File: config.mk
export PLATFORM = asap7
export DESIGN_NAME = serial_mod_n
export DESIGN_NICKNAME = d
export VERILOG_FILES = /design/src/rtl/serial_mod_n.sv
export SDC_FILE = /design/constraint.sdc
export NUM_CORES = 1
export LEC_CHECK = 0
export BUFFER_PORTS_ARGS = -buffer_cell BUFx2_ASAP7_75t_R
export CELL_PAD_IN_SITES_DETAIL_PLACEMENT = 0
export CELL_PAD_IN_SITES_GLOBAL_PLACEMENT = 1
export CORE_UTILIZATION = 41
export CORNER = TC
export CTS_CLUSTER_SIZE = 12
export DETAILED_ROUTE_END_ITERATION = 6
export PLACE_DENSITY = 0.88
export SKIP_LAST_GASP = 1
export SYNTH_ARGS = -nofsm -noshare
export SYNTH_HDL_FRONTEND = slang
export SYNTH_SLANG_ARGS = --single-unit
export TNS_END_PERCENT = 30
File: constraint.sdc
# times in ps, capacitances in fF
create_clock -name clock -period 316 [get_ports clock]
set_clock_uncertainty 20 [all_clocks]
set_input_delay 63.2 -clock clock [delete_from_list [all_inputs] [get_ports clock]]
set_output_delay 63.2 -clock clock [all_outputs]
set_load 0.5 [all_outputs]
File: src/rtl/serial_mod_n.sv
// ---------------------------------------------------------------------------
// serial_mod_n
//
// Serial residue tracker. It consumes one DIGIT_W-bit digit per accepted cycle,
// most-significant digit first, and keeps the running remainder of the number
// modulo MOD. It also reports divisibility and counts the digits in the
// current frame.
//
// Build option:
//   SERIAL_MOD_N_LOOKAHEAD_EN  When defined, rem_out and divisible are driven
//                              combinationally from the next-state value, so
//                              the result appears in the same cycle. When it is
//                              undefined (the default), every output is
//                              registered.
//
// Parameters:
//   modulus (MOD)         2..255
//   digit width (DIGIT_W) 1..8; the radix is 2**DIGIT_W
//   counter (CNT_W)       digit counter width, 2..16
//   remainder (REM_W)     derived from MOD and not meant to be overridden
//
// Ports:
//   clock        rising-edge clock
//   reset_n      asynchronous active-low reset
//   clear        synchronous start-of-frame; discards the current frame
//   in_valid     in_digit is consumed this cycle
//   in_digit     next digit, most-significant digit first
//   rem_out      current remainder, always less than MOD
//   divisible    frame holds at least one digit and the remainder is zero
//   digit_count  digits accepted in the current frame; saturates
//   count_sat    digit_count has reached 2**CNT_W-1
//
// States:
//   state | meaning
//   IDLE  | no digit accepted since reset or clear
//   RUN   | at least one digit accepted in the current frame
// ---------------------------------------------------------------------------
module serial_mod_n #(
    parameter int  MOD     = 3,
    parameter int  DIGIT_W = 1,
    parameter int  CNT_W   = 8,
    localparam int REM_W   = (MOD > 1) ? $clog2(MOD) : 1
) (
    input  logic               clock,
    input  logic               reset_n,
    input  logic               clear,
    input  logic               in_valid,
    input  logic [DIGIT_W-1:0] in_digit,
    output logic [REM_W-1:0]   rem_out,
    output logic               divisible,
    output logic [CNT_W-1:0]   digit_count,
    output logic               count_sat
);

    // The widest intermediate value is (MOD-1)*2**DIGIT_W + 2**DIGIT_W-1.
    // That value is below MOD*2**DIGIT_W, so it fits in EXT_W bits without
    // truncation.
    localparam int                EXT_W   = REM_W + DIGIT_W;
    localparam logic [EXT_W-1:0]  MOD_EXT = EXT_W'(MOD);
    localparam logic [CNT_W-1:0]  CNT_MAX = '1;

    typedef enum logic {
        IDLE = 1'b0,
        RUN  = 1'b1
    } state_t;

    state_t             state, state_next;
    logic [REM_W-1:0]   rem, rem_next;
    logic [CNT_W-1:0]   count, count_next;
    logic               sat, sat_next;
    logic [EXT_W-1:0]   base;
    logic [EXT_W-1:0]   acc;

    always_ff @(posedge clock or negedge reset_n) begin
        if (!reset_n) begin
            state <= IDLE;
            rem   <= '0;
            count <= '0;
            sat   <= 1'b0;
        end else begin
            state <= state_next;
            rem   <= rem_next;
            count <= count_next;
            sat   <= sat_next;
        end
    end

    always_comb begin
        state_next = state;
        rem_next   = rem;
        count_next = count;
        sat_next   = sat;

        // A clear that arrives together with a digit drops the old history.
        // The digit then starts a new frame from a remainder of zero.
        base = clear ? '0 : {rem, {DIGIT_W{1'b0}}};
        acc  = base + EXT_W'(in_digit);

        if (in_valid) begin
            state_next = RUN;
            rem_next   = REM_W'(acc % MOD_EXT);
            if (clear) begin
                count_next = CNT_W'(1);
                sat_next   = 1'b0;
            end else begin
                if (count != CNT_MAX) begin
                    count_next = count + CNT_W'(1);
                end
                sat_next = sat | (count_next == CNT_MAX);
            end
        end else if (clear) begin
            state_next = IDLE;
            rem_next   = '0;
            count_next = '0;
            sat_next   = 1'b0;
        end
    end

    assign digit_count = count;
    assign count_sat   = sat;

`ifdef SERIAL_MOD_N_LOOKAHEAD_EN
    // Gate the lookahead path with reset. Otherwise the pending digit would
    // leak through while reset_n is low.
    assign rem_out   = reset_n ? rem_next : '0;
    assign divisible = reset_n && (state_next == RUN) && (rem_next == '0);
`else
    assign rem_out   = rem;
    assign divisible = (state == RUN) && (rem == '0);
`endif

endmodule

# Yosys cells after proc, flatten, opt, wreduce, memory -nomap -nowiden

Cells that the tools add are included.
W data, S select, Z words.

Bits in registers: 12
Logic and storage cells: 26
Output and inout port bits: 12

Equal/unequal tests: 2
Bitwise logic cells: 1
Div/mod/pow operators: 1
Mux-type cells: 13
Add/subtract/negate cells: 2
Reduce and logical (&&, ||, !) cells: 3

Operators by type and width:

| kind                  | number |
|---|---|
| $mux W8               | 6 |
| $add A8 B1 Y8 const B | 1 |
| $eq A8 B8 Y1 const B  | 1 |
| $ne A8 B8 Y1 const B  | 1 |
| $mux W1               | 4 |
| $mux W2               | 2 |
| $add A3 B1 Y3         | 1 |
| $mod A3 B2 Y3 const B | 1 |
| $mux W3               | 1 |
| $logic_not A2 Y1      | 1 |
| $reduce_bool A2 Y1    | 1 |
| $logic_and A1 B1 Y1   | 1 |
| $or A1 B1 Y1          | 1 |

# Logic depth before layout (Yosys ltp)

Gate-level depths: netlist of run 1.

Word-level depth: 8
Mapped depth: 5

# Worst setup path after synthesis of run 1

No wires, ideal clock.

Kind: reg2reg
Start: register count[2] (netlist: digit_count[2])
End: register count[1] (netlist: digit_count[1])
Stages on the path, launching flop included: 5
Data arrival time: 234.4 ps
Required time: 276.2 ps
Setup slack: 41.7 ps
Buffers on the path: 0
Cells stage by stage: DFFASRHQNx1 OR4x2 OR5x1 NAND2x1 OA211x2

Cells in the longest elaborated chain, start to end: 6

Ends and longest elaborated chain:

| item                   | line | source |
|---|---|---|
| start, declared        | 69   | `logic [CNT_W-1:0] count, count_next;` |
| start signal, assigned | 83   | `count <= count_next;` |
| $ne A8 B8 Y1           | 106  | `if (count != CNT_MAX) begin` |
| $mux W8                | 106  |  |
| $mux W8                | 102  | `if (clear) begin` |
| $mux W8                | 99   | `if (in_valid) begin` |
| $mux W8                | 102  |  |
| $mux W8                | 99   |  |

No other way between the ends. The select of a mux whose other input is x is not followed.
A chain may end at the register's enable or synchronous reset.

# Worst setup path in the final report of run 1

Start: register count[1] (netlist: digit_count[1])
End: register count[3] (netlist: digit_count[3])

Cells in the longest elaborated chain, start to end: 6
Elaborated cells on any way between the ends: 7

Ends and longest elaborated chain:

| item                                                 | line |
|---|---|
| $add A8 B1 Y8 / $ne A8 B8 Y1 (equally long branches) | 107, 106 |
| $mux W8 *                                            | 106 |
| $mux W8 *                                            | 102 |
| $mux W8 *                                            | 99 |
| $mux W8 *                                            | 102 |
| $mux W8 *                                            | 99 |

Mark *: on every way between the ends. The rest lies on a longest branch, timed or not. The select of a mux whose other input is x is not followed.

==> out/results.tsv, run 1 <==
stage	metric	value	unit
run	max-cap violations	0	
yosys	Synth warnings	1	
yosys	Compound-Gate Fraction of Synth Area	0.1986	
cells_and_area	proportion of layout cells with a drive suffix above 1	0.3125	
detailed_routing	Post-DRT Antenna Nets	0	
setup_path	WP data arrival	288	ps
clock_network	total CTS buffers	3	
yosys	largest family of logic cells by synthesized area	simple AND/OR/NAND/NOR gates	
detailed_routing	wire length on M3	90	um
pwr	PwrDens	6102	nW/um2
setup_path	slowest CP cell	DFFASRHQNx1	
setup_path	Critical Path RT	320	ps
cells_and_area	Layout area overhead	31.91	%
grt	global route total overflow	0	
setup_path	CP Launch Type	flop	
run_status	status	finished clean	
setup_path	Worst Path Class, Setup	flop to flop	
grt	vias in the first global route	803	
detailed_routing	DRT M2 WL	76	um
cells_and_area	commonest non-fill, non-tap cells in the layout	BUFx2, INVx1, DFFASRHQNx1, TIEHIx1, OR3x1	
clock_network	Clk Latency, worst-skew pair	41	ps
cells_and_area	Finished Core Util	0.5616	
floorplanning	row cnt	18	
timing	measured slew at the worst slew-check pin	71.41	ps
floorplanning	full die area	49.10	um2
detailed_routing	Wirelength per Cell	1.318	um
timing	Final setup viols	0	
cells_and_area	Nets	118	
detailed_routing	drt total wl	195	um
setup_path	reg2reg path depth	4	
clock_network	post-CTS sizing	0	
pwr	Max VDD drop	1.974	mV
worst_hold_path	hold crit path type	primary input to async pin	
setup_path	FF-to-FF End	digit_count[3]$_DFFE_PN0P_	
timing	crit path time final	283.9	ps
detailed_routing	Via Count	824	
timing	highest clock rate	3522	MHz
floorplanning	Die H	7.007	um
detailed_routing	wire length on M4	18	um
timing	Final Hold Vio Count	0	
grt	first-pass GRT wire length	338	um
clock_network	maximum clock insertion buffer count	2	
clock_network	Num Clock Sinks	12	
yosys	post-synth cell types	23	
setup_path	worst path bufs/invs	0	
timing	Slew Viols, Final	0	
clock_network	H-tree Lvls	1	
grt	Tot GR Track Use	0.05369	
setup_path	r2r setup slk	32	ps
floorplanning	Die W	7.007	um
timing	period utilization	0.8985	
placed_design	DP HPWL	152.5	um
setup_path	CP Capture Type	flop	
timing	Slew headroom	0.7769	
yosys	post-synthesis sequential area ratio	0.4426	
setup_path	CP top delay family	simple AND/OR/NAND/NOR gates	
detailed_routing	top sig layer	M5	
setup_path	Largest stage delay, worst path	78	ps
placed_design	IO buf count	16	
pwr	LEAKAGE	0.009377	uW
timing	RSZ-0062 raised after global routing	no	
setup_path	Crit Path Max Fanout	8	
detailed_routing	drt initial violations	7	
detailed_routing	vias per std cell	5.568	
setup_path	worst r2r src	digit_count[1]$_DFFE_PN0P_	
yosys	synthesized area per cell	0.1301	um2
setup_path	worst path cell trace	OR4x2 -> OR5x1 -> NAND2x1 -> OA211x2	
yosys	Synth Register Bits	12	
detailed_routing	router iterations before antenna repair	2	
placed_design	Final Wtd Congestion	0.4832	
yosys	simple-gate area share of the yosys netlist	0.2723	
floorplanning	total core area	24.14	um2
floorplanning	Initial Util	0.4257	
timing	setup TNS	0	ps
yosys	XOR/XNOR Fraction of Synth Area	0	
cells_and_area	commonest non-fill, non-tap cell in the layout	BUFx2	
yosys	Synth Instances	79	
yosys	adder-cell share of the synthesized area	0	
grt	largest net degree at the start of global routing	13	
floorplanning	Top-Level Pins	17	
cells_and_area	Fill cells	134	
yosys	Netlist Area Pre-Place	10.28	um2
detailed_routing	drt drc	0	
clock_network	clock root buffer master	BUFx2	
clock_network	CTS tree	done	
cells_and_area	ANT cells	0	
clock_network	Worst-path clk slew	23	ps
## area by class of cell
| type | count | area (um2) | share of cell area |
|---|---|---|---|
| tie cells | 12 | 0.5249 | 0.03871 |
| well taps | 36 | 1.050 | 0.07742 |
| clock buffers | 4 | 0.3937 | 0.02903 |
| inverters | 16 | 0.6998 | 0.05161 |
| repair buffers | 20 | 1.502 | 0.1108 |
| flip-flops and latches | 12 | 4.549 | 0.3355 |
| multi-input cells | 48 | 4.841 | 0.3570 |
## Yosys cell counts
cell / n / area [um2]
INVx1: 16 / 0.6998
DFFASRHQNx1: 12 / 4.549
OR3x1: 7 / 0.6124
AO21x1: 6 / 0.5249
NAND2x1: 4 / 0.3499
OR4x1: 4 / 0.4082
OA211x2: 3 / 0.3499
OA21x2: 3 / 0.3062
OAI21x1: 3 / 0.3499
AND3x1: 2 / 0.1750
AND4x1: 2 / 0.2041
AO32x1: 2 / 0.2333
BUFx2: 2 / 0.1458
NOR2x1: 2 / 0.1750
OR2x2: 2 / 0.1750
OR5x1: 2 / 0.2333
AND2x2: 1 / 0.08748
AND3x2: 1 / 0.1021
AO22x1: 1 / 0.1312
NOR3x1: 1 / 0.1604
OAI22x1: 1 / 0.1458
OR4x2: 1 / 0.1166
TIEHIx1: 1 / 0.04374
## report_power, final
| part | switching, uW | internal, uW | total, uW | leakage, uW |
|---|---|---|---|---|
| registers | 1.93 | 30.1 | 32.1 | 0.00183 |
| clock network | 15.0 | 20.2 | 35.2 | 0.000443 |
| logic | 8.42 | 7.04 | 15.5 | 0.00711 |
## layer usage
metal	track usage	vias to the layer above
M3	0.1040	54
M2	0.1184	430
M6	0	0
M4	0.01011	10
M5	0.03101	0
M1	-	330
M7	0	-
## cell families (layout without fill, tap and decap cells)
group                  Yosys count  after routing
AND/OR/NAND/NOR                 29             29
flip-flops                      12             12
other                            1             12
AO/OA/AOI/OAI                   19             19
buffers and inverters           18             40
## state kept, by name, indices dropped and copies added (netlist names)
register and count:
state 1, count_sat 1, rem_out 2, digit_count 8
## what timing repair did
action                                 in CTS  in global routing
endpoints found under the hold margin       3                  0
setup buffers                               0                  0
hold buffers                                1                  0
setup endpoints to repair                   0                  0
## stage by stage
| stage | power [uW] | setup slack (ps) | instance area, um2 | hold slack [ps] | std cells |
|---|---|---|---|---|---|
| final | 82.74 | 32.06 | 13.56 | 15.51 | 148 |
| after global routing | 85.60 | 25.13 | 13.56 | 15.10 | 148 |
| after CTS | 83.30 | 33.29 | 13.56 | 15.19 | 148 |
| after detailed placement | 48.25 | 37.03 | 13.09 | 37.19 | 143 |
| after global placement | 47.95 | 42.52 | 13.09 | 36.91 | 143 |
| after floorplan | 42.31 | 41.72 | 10.76 | 22.04 | 90 |
## how the worst max path moves through the flow
| stage | startpoint | end | slack (ps) | cells past startpoint |
|---|---|---|---|---|
| global placement | digit_count[1]$_DFFE_PN0P_ | digit_count[2]$_DFFE_PN0P_ | 43 | 4 |
| floorplan | digit_count[2]$_DFFE_PN0P_ | digit_count[1]$_DFFE_PN0P_ | 42 | 4 |
| finish | digit_count[1]$_DFFE_PN0P_ | digit_count[3]$_DFFE_PN0P_ | 32 | 4 |
| detailed placement | digit_count[1]$_DFFE_PN0P_ | digit_count[1]$_DFFE_PN0P_ | 37 | 4 |
| global route | digit_count[1]$_DFFE_PN0P_ | digit_count[3]$_DFFE_PN0P_ | 25 | 4 |
| CTS | digit_count[1]$_DFFE_PN0P_ | digit_count[3]$_DFFE_PN0P_ | 33 | 4 |
Power figures use the tool's default switching activity.
==> run 2: changes to the inputs <==
--- a/config.mk
+++ b/config.mk
@@ -12,6 +12,7 @@
 export CORNER = TC
 export CTS_CLUSTER_SIZE = 12
 export DETAILED_ROUTE_END_ITERATION = 6
+export MAX_ROUTING_LAYER = M5
 export PLACE_DENSITY = 0.88
 export SKIP_LAST_GASP = 1
 export SYNTH_ARGS = -nofsm -noshare
==> out/results.tsv, run 2 (same netlist as run 1, synthesis figures left out) <==
stage	metric	value	unit	change
clock_network	Worst-path clk slew	23	ps	about the same
detailed_routing	DRT M2 WL	81	um	+6.6%
clock_network	setup repair bufs after CTS	0		unchanged
pwr	Max VDD drop	1.970	mV	-0.20%
placed_design	placed insts	143		unchanged
timing	setup TNS	0	ps	unchanged
pwr	Flop pwr share	0.387		about the same
clock_network	clock root buffer master	BUFx2		
floorplanning	total core area	24.14	um2	unchanged
run_status	status	finished clean		
timing	highest clock rate	3522	MHz	about the same
setup_path	Crit Path Max Fanout	8		unchanged
clock_network	maximum clock insertion buffer count	2		unchanged
grt	global route total overflow	0		unchanged
timing	RSZ-0062 raised after global routing	no		
cells_and_area	Storage cell area	4.549	um2	unchanged
timing	crit path time final	284.0	ps	+0.02050 ps
grt	largest net degree at the start of global routing	13		unchanged
cells_and_area	final instance area	13.56	um2	unchanged
pwr	sw power	25.56	uW	+0.96%
detailed_routing	wire length on M4	15	um	-17%
run	max-cap violations	0		unchanged
cells_and_area	Nets	118		unchanged
floorplanning	Top-Level Pins	17		unchanged
timing	period utilization	0.8986		about the same
floorplanning	Die W	7.007	um	unchanged
clock_network	total CTS buffers	3		unchanged
timing	Slew headroom	0.7777		+0.0008380
grt	vias in the first global route	801		-0.25%
cells_and_area	Fill cells	129		-3.7%
setup_path	CP Capture Type	flop		
cells_and_area	Layout area overhead	31.91	%	unchanged
pwr	internal power	57.41	uW	about the same
setup_path	CP Launch Type	flop		
pwr	switching fraction of total power	0.3080		+0.002045
timing	Final Hold Vio Count	0		unchanged
placed_design	Final Wtd Congestion	0.5211		+7.8%
pwr	combinational share of power	0.187		about the same
setup_path	WP data arrival	288	ps	about the same
cells_and_area	ANT cells	0		unchanged
pwr	LEAKAGE	0.009377	uW	unchanged
pwr	Clk network pwr share	0.427		about the same
clock_network	CTS tree	done		
worst_hold_path	hold crit path type	primary input to async pin		
pwr	Tot Pwr	82.98	uW	+0.29%
floorplanning	row cnt	18		unchanged
placed_design	Cell Area, Placed	13.09	um2	unchanged
grt	Tot GR Track Use	0.07048		+0.01679
floorplanning	Initial Util	0.4257		unchanged
floorplanning	full die area	49.10	um2	unchanged
detailed_routing	vias per std cell	5.885		+5.7%
clock_network	Clk Latency, worst-skew pair	41	ps	about the same
detailed_routing	wire length on M3	93	um	+3.3%
cells_and_area	area of the multi-input gates	4.841	um2	unchanged
cells_and_area	max reg flops	8		unchanged
cells_and_area	proportion of layout cells with a drive suffix above 1	0.3125		unchanged
detailed_routing	router iterations before antenna repair	2		unchanged
placed_design	IO buf count	16		unchanged
clock_network	H-tree Lvls	1		unchanged
cells_and_area	commonest non-fill, non-tap cells in the layout	BUFx2, INVx1, DFFASRHQNx1, TIEHIx1, OR3x1		
setup_path	Critical Path RT	321	ps	about the same
detailed_routing	drt total wl	198	um	+1.5%
detailed_routing	Post-DRT Antenna Nets	0		unchanged
clock_network	Num Clock Sinks	12		unchanged
setup_path	Worst Path Class, Setup	flop to flop		
cells_and_area	final cell count without fillers	148		unchanged
cells_and_area	commonest non-fill, non-tap cell in the layout	BUFx2		
detailed_routing	drt initial violations	7		unchanged
timing	Slew Viols, Final	0		unchanged
placed_design	DP HPWL	152.1	um	-0.26%
timing	Final setup viols	0		unchanged
floorplanning	Die H	7.007	um	unchanged
detailed_routing	Via Count	871		+5.7%
grt	first-pass GRT wire length	340	um	+0.59%
timing	measured slew at the worst slew-check pin	71.14	ps	-0.2681 ps
pwr	PwrDens	6120	nW/um2	+0.29%
detailed_routing	drt drc	0		unchanged
detailed_routing	Wirelength per Cell	1.338	um	+1.5%
==> run 2: cell counts in the layout (fill, tap and decap cells not counted) <==
Identical to the previous run, type by type.
==> run 2: what timing repair did <==
item / in CTS / in global routing
hold buffers: 1 / 0
resized for setup: 0 / 0
hold endpoints to repair: 12 / 0
==> run 2: metrics by stage <==
step	setup slack, ps	hold WS [ps]	util
detailed placement	37.19	37.19	0.5423
global placement	42.49	36.92	0.5423
floorplan	41.72	22.04	-
global route	25.73	14.08	0.5616
finish	32.04	15.52	0.5616
CTS	33.19	14.70	0.5616
==> run 2: final cells by class <==
cell class                 count  area share
sequential                    12      0.3355
clock buffer                   4     0.02903
tie                           12     0.03871
multi-input combinational     48      0.3570
inverter                      16     0.05161
tap                           36     0.07742
timing repair buffer          20      0.1108
==> run 2: worst paths after layout <==
path / start / end / slack [ps] / cells after the start
worst max-delay path: digit_count[1]$_DFFE_PN0P_ / digit_count[3]$_DFFE_PN0P_ / 32 / 4
worst min-delay path: reset_n / digit_count[4]$_DFFE_PN0P_ / 16 / 2
worst max register to register: digit_count[1]$_DFFE_PN0P_ / digit_count[3]$_DFFE_PN0P_ / 32 / 4
worst min register to register: count_sat$_DFFE_PN0P_ / count_sat$_DFFE_PN0P_ / 36 / 1
max in group asynchronous: reset_n / digit_count[1]$_DFFE_PN0P_ / 242 / 2
min in group clock: clear / count_sat$_DFFE_PN0P_ / 22 / 2
==> run 2: routing by layer <==
layer,vias to the layer above,GRT usage,share of wire
M6,0,-,0
M2,480,0.1214,0.41
M5,0,0.03187,0.040
M7,-,-,0
M1,330,-,-
M4,9,0.01095,0.076
M3,52,0.1021,0.47
==> run 2: power groups by stage <==
stage	Clock [uW]	Sequential (uW)	Combinational [uW]
after floorplan	0	32.9	9.44
after global placement	0	32.8	15.1
after detailed placement	0	33.0	15.3
after CTS	35.8	32.1	15.5
after global routing	37.1	32.2	16.5
final	35.4	32.1	15.5
==> run 2: worst max-delay path, stage by stage, from the launching register on <==
cell and delay (ps):
DFFASRHQNx1 78, OR4x2 63, OR5x1 53, NAND2x1 21, OA211x2 31
==> run 3: changes to the inputs <==
--- a/config.mk
+++ b/config.mk
@@ -6,14 +6,12 @@
 export NUM_CORES = 1
 export LEC_CHECK = 0
 export BUFFER_PORTS_ARGS = -buffer_cell BUFx2_ASAP7_75t_R
-export CELL_PAD_IN_SITES_DETAIL_PLACEMENT = 0
-export CELL_PAD_IN_SITES_GLOBAL_PLACEMENT = 1
-export CORE_UTILIZATION = 41
+export CORE_UTILIZATION = 53
 export CORNER = TC
-export CTS_CLUSTER_SIZE = 12
+export CTS_CLUSTER_SIZE = 28
 export DETAILED_ROUTE_END_ITERATION = 6
 export MAX_ROUTING_LAYER = M5
-export PLACE_DENSITY = 0.88
+export PLACE_DENSITY = 0.89
 export SKIP_LAST_GASP = 1
 export SYNTH_ARGS = -nofsm -noshare
 export SYNTH_HDL_FRONTEND = slang
==> constraint.sdc (replaced) <==
# times in ps, capacitances in fF
create_clock -name clock -period 270 [get_ports clock]
set_clock_uncertainty 20 [all_clocks]
set_input_delay 54 -clock clock [delete_from_list [all_inputs] [get_ports clock]]
set_output_delay 54 -clock clock [all_outputs]
set_load 0.5 [all_outputs]
==> out/results.tsv, run 3 (same netlist as run 1, synthesis figures left out) <==
stage	metric	value	unit	change
cells_and_area	commonest non-fill, non-tap cells in the layout	BUFx2, INVx1, DFFASRHQNx1, TIEHIx1, OR3x1		
floorplanning	Top-Level Pins	17		unchanged
placed_design	Cell Area, Placed	13.24	um2	+1.1%
grt	vias in the first global route	868		+8.4%
setup_path	CP Launch Type	flop		
detailed_routing	drt drc	0		unchanged
grt	first-pass GRT wire length	355	um	+4.4%
setup_path	Critical Path RT	275	ps	-46 ps
placed_design	IO buf count	16		unchanged
detailed_routing	drt total wl	202	um	+2.0%
setup_path	worst path bufs/invs	0		unchanged
timing	highest clock rate	3831	MHz	+8.8%
grt	largest net degree at the start of global routing	13		unchanged
setup_path	Largest stage delay, worst path	64	ps	-14 ps
cells_and_area	ANT cells	0		unchanged
clock_network	total CTS buffers	3		unchanged
detailed_routing	DRT M2 WL	75	um	-7.4%
run_status	status	finished clean		
detailed_routing	drt initial violations	10		+3
floorplanning	row cnt	16		-2
pwr	PwrDens	7224	nW/um2	+18%
worst_hold_path	hold crit path type	primary input to async pin		
cells_and_area	proportion of layout cells with a drive suffix above 1	0.3304		+0.01793
timing	worst hold slack	5.760	ps	-9.757 ps
floorplanning	Initial Util	0.5440		+0.1182
setup_path	CP Capture Type	flop		
detailed_routing	wire length on M3	103	um	+11%
setup_path	slowest CP cell	DFFASRHQNx1		
clock_network	Worst-path clk slew	24	ps	about the same
clock_network	clock root buffer master	BUFx2		
setup_path	WP data arrival	266	ps	-23 ps
pwr	LEAKAGE	0.009833	uW	+4.9%
placed_design	worst slack at placement	15.76	ps	-21.43 ps
timing	setup TNS	0	ps	unchanged
detailed_routing	Wirelength per Cell	1.374	um	+2.7%
pwr	Tot Pwr	99.01	uW	+19%
placed_design	Final Wtd Congestion	0.5150		-1.2%
timing	setup ws final	8.982	ps	-23.06 ps
timing	measured slew at the worst slew-check pin	61.50	ps	-9.635 ps
pwr	Max VDD drop	2.713	mV	+38%
timing	Final Hold Vio Count	0		unchanged
floorplanning	Die W	6.403	um	-8.6%
setup_path	Worst Path Class, Setup	flop to flop		
run	max-cap violations	0		unchanged
floorplanning	Die H	6.403	um	-8.6%
cells_and_area	final instance area	13.71	um2	+1.1%
timing	Slew Viols, Final	0		unchanged
cells_and_area	max reg flops	8		unchanged
detailed_routing	vias per std cell	5.932		+0.80%
setup_path	Crit Path Max Fanout	8		unchanged
grt	Tot GR Track Use	0.08467		+0.01419
timing	Slew headroom	0.8078		+0.03011
detailed_routing	top sig layer	M5		
floorplanning	total core area	18.90	um2	-22%
clock_network	maximum clock insertion buffer count	2		unchanged
timing	Final setup viols	0		unchanged
detailed_routing	router iterations before antenna repair	3		+1
cells_and_area	Layout area overhead	33.33	%	
clock_network	CTS tree	done		
detailed_routing	Via Count	872		+0.11%
cells_and_area	Nets	121		+2.5%
timing	RSZ-0062 raised after global routing	no		
setup_path	CP top delay family	simple AND/OR/NAND/NOR gates		
floorplanning	full die area	41.00	um2	-16%
timing	crit path time final	261.0	ps	-22.94 ps
placed_design	DP HPWL	154.4	um	+1.5%
setup_path	worst path cell trace	OR4x2 -> OR5x1 -> NAND2x1 -> OA211x2		
clock_network	Num Clock Sinks	12		unchanged
detailed_routing	Post-DRT Antenna Nets	0		unchanged
timing	period utilization	0.9667		+0.06813
clock_network	Clk Latency, worst-skew pair	41	ps	about the same
grt	global route total overflow	0		unchanged
clock_network	H-tree Lvls	1		unchanged
detailed_routing	wire length on M4	15	um	unchanged
cells_and_area	commonest non-fill, non-tap cell in the layout	BUFx2		
## run 3: worst paths after layout
check                                            from                          to  slack [ps]  cells after the start
max                        digit_count[0]$_DFFE_PN0P_  digit_count[3]$_DFFE_PN0P_           9                      4
min                                           reset_n  digit_count[4]$_DFFE_PN0P_           6                      2
max reg2reg                digit_count[0]$_DFFE_PN0P_  digit_count[3]$_DFFE_PN0P_           9                      4
min reg2reg                     count_sat$_DFFE_PN0P_       count_sat$_DFFE_PN0P_          36                      1
max in group asynchronous                     reset_n  digit_count[3]$_DFFE_PN0P_         206                      2
min in group clock                              clear       count_sat$_DFFE_PN0P_          12                      2
## run 3: through the flow
stage          std cells    util
6_report             147  0.7253
5_1_grt              147  0.7253
4_1_cts              147  0.7253
3_5_place_dp         142  0.7006
3_3_place_gp         142  0.7006
2_1_floorplan         90       -
## run 3: cell type report
class                           instances  area, um2
Clock buffer                            4     0.3937
Fill cell                             111      5.190
Tie cell                               12     0.5249
Multi-Input combinational cell         48      4.841
Inverter                               16     0.6998
Tap cell                               32     0.9331
Timing Repair Buffer                   23      1.764
Sequential cell                        12      4.549
## run 3: what timing repair did
action                    CTS  global route
hold endpoints to repair   12             0
setup buffers               0             0
gates resized for setup     0             0
hold buffers                1             0
## run 3: layer usage
layer / track usage / vias up
M1: - / 336
M2: 0.1492 / 462
M3: 0.1273 / 67
M4: 0.007143 / 7
M5: 0.03347 / 0
M6: - / 0
M7: - / -
## run 3: power breakdown
part | switching, uW | total [uW] | leakage, uW | internal (uW)
clock network | 18.3 | 42.0 | 0.000443 | 23.7
logic | 11.2 | 20.4 | 0.00756 | 9.19
registers | 1.43 | 36.7 | 0.00183 | 35.2
total | 30.9 | 99.0 | 0.00983 | 68.1
